===== src/rtl/pe_dot_ctrl.sv =====
// pe_dot_ctrl: sequences one MAC processing element through a single dot-product job.
//
// Flow: accept a command (bias, length), preload the PE accumulator with the bias,
// stream `length` operand pairs into the PE, wait out the PE accumulate latency,
// then capture the PE accumulator and offer it on the result port.
//
// Ports:
//   clk, rst_n                    clock, asynchronous active-low reset
//   cmd_valid/cmd_ready           command handshake; cmd_len, cmd_bias payload
//   op_valid/op_ready             operand handshake; op_a, op_b payload
//   res_valid/res_ready           result handshake; res_data payload
//   busy                          high whenever a job is in progress
//   pe_en, pe_load_acc            PE control (registered)
//   pe_a, pe_b, pe_partial_sum    PE operands / preload value (registered)
//   pe_acc                        PE accumulator output
module pe_dot_ctrl #(
   parameter int unsigned DATA_W  = 16,
   parameter int unsigned ACC_W   = 32,
   parameter int unsigned LEN_W   = 8,
   parameter int unsigned ACC_LAT = 1
) (
   input  logic              clk,
   input  logic              rst_n,
   input  logic              cmd_valid,
   output logic              cmd_ready,
   input  logic [LEN_W-1:0]  cmd_len,
   input  logic [ACC_W-1:0]  cmd_bias,
   input  logic              op_valid,
   output logic              op_ready,
   input  logic [DATA_W-1:0] op_a,
   input  logic [DATA_W-1:0] op_b,
   output logic              res_valid,
   input  logic              res_ready,
   output logic [ACC_W-1:0]  res_data,
   output logic              busy,
   output logic              pe_en,
   output logic              pe_load_acc,
   output logic [DATA_W-1:0] pe_a,
   output logic [DATA_W-1:0] pe_b,
   output logic [ACC_W-1:0]  pe_partial_sum,
   input  logic [ACC_W-1:0]  pe_acc
);

   // DRAIN spans ACC_LAT+1 cycles: one to drop pe_en, ACC_LAT for the PE to settle.
   localparam int unsigned DRAIN_W = $clog2(ACC_LAT + 2);
   localparam logic [DRAIN_W-1:0] DRAIN_LAST = DRAIN_W'(ACC_LAT);

   typedef enum logic [2:0] {
      StIdle,
      StLoad,
      StMac,
      StDrain,
      StResp
   } state_e;

   state_e             state_q;
   logic [LEN_W-1:0]   remaining_q;
   logic [DRAIN_W-1:0] drain_q;

   // Handshake outputs are pure state decodes: no input-to-output combinational path.
   assign cmd_ready = (state_q == StIdle);
   assign op_ready  = (state_q == StMac);
   assign res_valid = (state_q == StResp);
   assign busy      = (state_q != StIdle);

   always_ff @(posedge clk or negedge rst_n) begin
      if (!rst_n) begin
         state_q        <= StIdle;
         remaining_q    <= '0;
         drain_q        <= '0;
         res_data       <= '0;
         pe_en          <= 1'b0;
         pe_load_acc    <= 1'b0;
         pe_a           <= '0;
         pe_b           <= '0;
         pe_partial_sum <= '0;
      end else begin
         unique case (state_q)
            StIdle: begin
               if (cmd_valid) begin
                  remaining_q    <= cmd_len;
                  pe_partial_sum <= cmd_bias;
                  pe_load_acc    <= 1'b1;
                  state_q        <= StLoad;
               end
            end
            StLoad: begin
               pe_load_acc <= 1'b0;
               drain_q     <= '0;
               state_q     <= (remaining_q == '0) ? StDrain : StMac;
            end
            StMac: begin
               if (op_valid) begin
                  pe_a        <= op_a;
                  pe_b        <= op_b;
                  pe_en       <= 1'b1;
                  remaining_q <= remaining_q - LEN_W'(1);
                  // Leaving on the last pair means the counter never wraps.
                  if (remaining_q == LEN_W'(1)) begin
                     state_q <= StDrain;
                  end
               end else begin
                  // Stall: PE holds its accumulator, operands stay visible downstream.
                  pe_en <= 1'b0;
               end
            end
            StDrain: begin
               pe_en <= 1'b0;
               if (drain_q == DRAIN_LAST) begin
                  res_data <= pe_acc;
                  state_q  <= StResp;
               end else begin
                  drain_q <= drain_q + DRAIN_W'(1);
               end
            end
            StResp: begin
               if (res_ready) begin
                  state_q <= StIdle;
               end
            end
            default: begin
               state_q <= StIdle;
            end
         endcase
      end
   end

endmodule


===== config.mk =====
export PLATFORM = asap7
export DESIGN_NAME = pe_dot_ctrl
export DESIGN_NICKNAME = d
export VERILOG_FILES = /design/src/rtl/pe_dot_ctrl.sv
export SDC_FILE = /design/constraint.sdc
export NUM_CORES = 1
export LEC_CHECK = 0
export BUFFER_PORTS_ARGS = -buffer_cell BUFx4_ASAP7_75t_R
export CORE_ASPECT_RATIO = 1.1
export CORE_UTILIZATION = 40
export CORNER = TC
export DETAILED_ROUTE_END_ITERATION = 12
export HOLD_SLACK_MARGIN = 15.0
export PLACE_DENSITY = 0.67
export SYNTH_ARGS = -nofsm -noshare
export SYNTH_HDL_FRONTEND = slang
export SYNTH_SLANG_ARGS = --single-unit

===== constraint.sdc =====
# times in ps, capacitances in fF
create_clock -name clk -period 780 [get_ports clk]
set_input_delay 156 -clock clk [delete_from_list [all_inputs] [get_ports clk]]
set_output_delay 156 -clock clk [all_outputs]
set_load 2 [all_outputs]

==> out/metrics.cfg, run 1 <==
[die]
core-area_um2=182.7
io_pins=211
initial_core_util=0.4113
die_w_um=15.07
rows=52
die_y_um=16.38
die-area_um2=246.7

[timing]
setup_violations=0
tightest_slew_ps=219.8
finalCriticalPeriod_ps=529.8
skew_ps=5.216
worst_slew_margin_rel=0.3131
rsz0062_at_grt=no
fin_tns_setup_ps=0
min_period_over_period=0.6792
hold_violations=0
slew_viol_final=0
fmax_mhz=1888

[global_routing]
grt_max_degree=67
overflow=0
grt_pass1_wl_mm=2.556
grtUsageTotal=0.08077
grt_pass1_vias=5122

[cts]
post_cts_resized=0
clockBufferDepth=2
cts.sinks=111
h-tree-depth=3
clock-root-buffer=BUFx4
cts_buffers=9
clk_latency_ps=66
cts_setup_buffers=0
clkTransAtPathRegs_ps=29
cts_hold_buf=0
tritoncts=built

[route]
m2Wirelength_um=572
vias=5329
drt-pass1-iter-count=3
wl_m4_um=144
wl_m3_um=757
wl_mm=1.625
vias_per_cell=5.786
drc=0
wire_per_inst_um=1.764
drtIter0Drc=169
ant_nets=0

[power]
leakage_uw=0.07024
irDropWorstVdd_mv=1.949
fin_total_pwr_uw=942.3
power.density_nw_per_um2=9146

[worst_setup_path]
worst-path-max-fanout=18
rr_worst_depth=5
timing_worst_setup_path_type=flip-flop to output pin
start_kind=flip-flop
worstPathRequired_ps=624
crit_arrival_ps=374
end_kind=output pin

[cells_and_area]
final_common_cell=BUFx4
fill_cells=999
ff_latch_area_um2=42.08
drive_gt1_frac=0.3745
diodes=0
final_cells=921
final_cell_mix=BUFx4, DFFASRHQNx1, TIEHIx1
multi_input_area_um2=25.06
layout.nets=924
syn2layout_area_growth_pct=37.12

[worst_hold_path]
hold_depth=1
min_path_type=flip-flop to flip-flop

[synthesis]
yosysTopAreaCell=DFFASRHQNx1
netlist_area_um2=75.15
yosys.area_share.simple=0.1579
ys_seq_area_frac=0.5600
synth_comb_area_leader=compound AO/OA/AOI/OAI gates
avgSynthCellArea_um2=0.1482
synthTopCellsByArea=DFFASRHQNx1, NOR2x1, INVx1
synth_compound_area_frac=0.1756
ys_seq_elements=111
synth_xor_area_frac=0
synth_cell_type_count=30
synth_warnings=1
yosys.area_share.adder=0
synth_top_area_frac=0.5600
synthCells=507

[flow_run]
maxCapViolCount=0

[place]
portBuffers=210
globalplace.congestion=0.5521
dp_hpwl_mm=1.241
dp.cells=908

[status]
status=finished clean

worst paths after layout:
path	start	to	slack, ps
hold / removal	drain_q[1]	drain_q[1]	58
hold reg to reg	drain_q[1]	drain_q[1]	58
setup reg to reg	state_q[1]	pe_a[10]	373
max in group asynchronous	rst_n	pe_partial_sum[24]	507
min in group asynchronous	rst_n	res_data[20]	97
setup / recovery	state_q[1]	op_ready	250
where the power goes:
| part | total (uW) | switching (uW) | leakage (uW) | internal [uW] |
|---|---|---|---|---|
| combinational | 500 | 222 | 0.0490 | 278 |
| clock | 81.4 | 50.0 | 0.00170 | 31.3 |
| sequential | 361 | 69.8 | 0.0196 | 291 |
| total | 942 | 342 | 0.0702 | 600 |
sequential cells by signal, summed over array words and instances, names as in the netlist:
| register | count |
|---|---|
| remaining_q | 8 |
| res_data | 32 |
| pe_load_acc | 1 |
| pe_en | 1 |
| pe_b | 16 |
| drain_q | 2 |
| pe_partial_sum | 32 |
| pe_a | 16 |
| state_q | 3 |
kinds of logic after synthesis:
logic type / after synthesis
other: 1
flip-flops: 111
AO/OA/AOI/OAI: 129
AND/OR/NAND/NOR: 131
buffers and inverters: 135
Yosys cell counts:
library cell / number
BUFx12f: 4
OA21x2: 33
BUFx2: 8
AO32x1: 1
DFFASRHQNx1: 111
NAND2x2: 2
OAI22x1: 6
OR5x1: 1
BUFx6f: 4
NOR2x1: 66
AND2x2: 3
NAND2x1: 37
AOI211x1: 1
AND3x1: 8
INVx2: 1
AOI21x1: 5
BUFx3: 9
TIEHIx1: 1
BUFx4f: 1
AOI22x1: 2
AND2x4: 2
INVx1: 107
AND4x1: 8
AND5x1: 1
OA211x2: 8
AO21x1: 42
OR3x1: 3
INVx5: 1
AO21x2: 30
OAI21x1: 1
layout make-up:
| type | count | share of cell area |
|---|---|---|
| Clock buffer | 12 | 0.01302 |
| Timing Repair Buffer | 213 | 0.2111 |
| Tie cell | 111 | 0.04712 |
| Sequential cell | 111 | 0.4084 |
| Clock inverter | 1 | 0.0007075 |
| Multi-Input combinational cell | 260 | 0.2432 |
| Inverter | 109 | 0.04698 |
| Tap cell | 104 | 0.02943 |
metrics by stage:
step	hold WS [ps]	setup slack [ps]	util	instance area, um^2
finish	58.17	250.2	0.5639	103.0
detailed placement	59.21	327.6	0.5562	101.6
global route	59.46	228.9	0.5639	103.0
global placement	59.66	332.2	0.5562	101.6
floorplan	56.83	439.5	-	79.96
CTS	58.36	249.1	0.5639	103.0
critical path: stages (launching register included):
cell and delay (ps):
DFFASRHQNx1 117, INVx1 69, NAND2x1 71, INVx1 17, BUFx4 31
layer usage:
metal  global-route usage  vias up  part of all wire
M1                      -     2071                 -
M2                 0.1770     2803              0.35
M3                 0.1519      316              0.47
M4                0.02810      139             0.089
M5                0.04362        0             0.092
M6                      0        0                 0
M7                      0        -                 0
No activity file was read; power rests on OpenSTA's default activity.
==> inputs of run 2 (changes only) <==
clock period = 520 ps   (was 780 ps; I/O delays follow)
==> out/metrics.cfg, run 2 (synthesis gave the netlist of run 1 again) <==
[status]
status=finished clean

[flow_run]
maxCapViolCount=0

[power]
irDropWorstVdd_mv=3.083
power.density_nw_per_um2=13770
fin_total_pwr_uw=1424
leakage_uw=0.07080

[cts]
clock-root-buffer=BUFx4
clk_latency_ps=66
cts.sinks=111
cts_setup_buffers=0
clkTransAtPathRegs_ps=29
cts_buffers=9
tritoncts=built
clockBufferDepth=2
h-tree-depth=3
cts_hold_buf=0
post_cts_resized=0

[cells_and_area]
reg_top3=pe_partial_sum x32, res_data x32
postLayoutCoreUtil=0.5662
design_area_um2=103.4
final_common_cell=BUFx4
syn2layout_area_growth_pct=37.66
final_cell_mix=BUFx4, DFFASRHQNx1, TIEHIx1
drive_gt1_frac=0.3776
diodes=0
layout.nets=925
final_cells=925

[worst_setup_path]
start_kind=flip-flop
rrSetupSlack_ps=147
crit_chain=BUFx3, INVx1, NAND2x1, INVx1, BUFx4
crit_start=state_q[1]
crit_arrival_ps=321
rr_worst_depth=6
slowest_stage=NAND2x1
timing_worst_setup_path_type=flip-flop to output pin
path_common_cell=INVx1
end_kind=output pin
worstPathRequired_ps=416
slowest_delay_ps=64
cp-endpoint=op_ready
worst-path-max-fanout=18
rr_startpoint=state_q[1]
worst_r2r_endpoint=pe_a[11]

[die]
io_pins=211
core-area_um2=182.7
initial_core_util=0.4113
die_w_um=15.07
die-area_um2=246.7
die_y_um=16.38
rows=52

[place]
portBuffers=210
dp_hpwl_mm=1.275
dpl-instance-area_um2=101.8
globalplace.congestion=0.5544
dp.cells=909

[timing]
setup_violations=0
fmax_mhz=2355
min_period_over_period=0.8168
tightest_slew_ps=242.2
slew_viol_final=0
worst_slew_margin_rel=0.2430
hold_violations=0
fin_tns_setup_ps=0
rsz0062_at_grt=no
skew_ps=4.995
finalCriticalPeriod_ps=424.7

[route]
drt-pass1-iter-count=2
vias_per_cell=5.822
wl_mm=1.646
ant_nets=0
drc=0
vias=5385
drtIter0Drc=215
wire_per_inst_um=1.779

[global_routing]
grt_pass1_wl_mm=2.590
overflow=0
grt_pass1_vias=5203
grtUsageTotal=0.08186
grt_max_degree=92

[worst_hold_path]
min_path_type=flip-flop to flip-flop

-- run 2: per-layer routing --
metal / track usage / wire (um)
M5: 0.04362 / 155
M4: 0.02985 / 155
M7: 0 / 0
M2: 0.1714 / 566
M6: 0 / 0
M3: 0.1598 / 768
-- run 2: layout make-up --
class / instances / area [um^2]
timing repair buffer: 214 / 21.90
clock inverter: 2 / 0.1604
tie: 111 / 4.855
clock buffer: 14 / 1.516
multi-input combinational: 260 / 25.06
inverter: 109 / 4.841
fill: 1009 / 79.27
tap: 104 / 3.033
sequential: 111 / 42.08
-- run 2: report_power, final --
group | switching (uW) | internal, uW
clock | 78.2 | 53.2
sequential | 99.7 | 436
combinational | 339 | 418
-- run 2: worst max-delay path: cells and delay by family (launching register included) --
family,cells,cell delay (ps)
simple gates,1,64
buf+inv,4,128
flops,1,58
-- run 2: metrics by stage --
step / hold WS [ps] / setup WS [ps]
floorplan: 56.83 / 231.5
global placement: 59.79 / 169.7
detailed placement: 59.65 / 162.2
CTS: 57.73 / 95.20
global route: 52.26 / 78.06
finish: 57.28 / 95.28
-- run 2: worst min path at each step --
stage	from	end	slack (ps)	cells past startpoint
2_1_floorplan	drain_q[1]	drain_q[1]	57	1
3_3_place_gp	drain_q[1]	drain_q[1]	60	1
3_5_place_dp	drain_q[1]	drain_q[1]	60	1
4_1_cts	op_b[7]	pe_b[7]	58	2
5_1_grt	op_a[4]	pe_a[4]	52	2
6_report	drain_q[1]	drain_q[1]	57	1
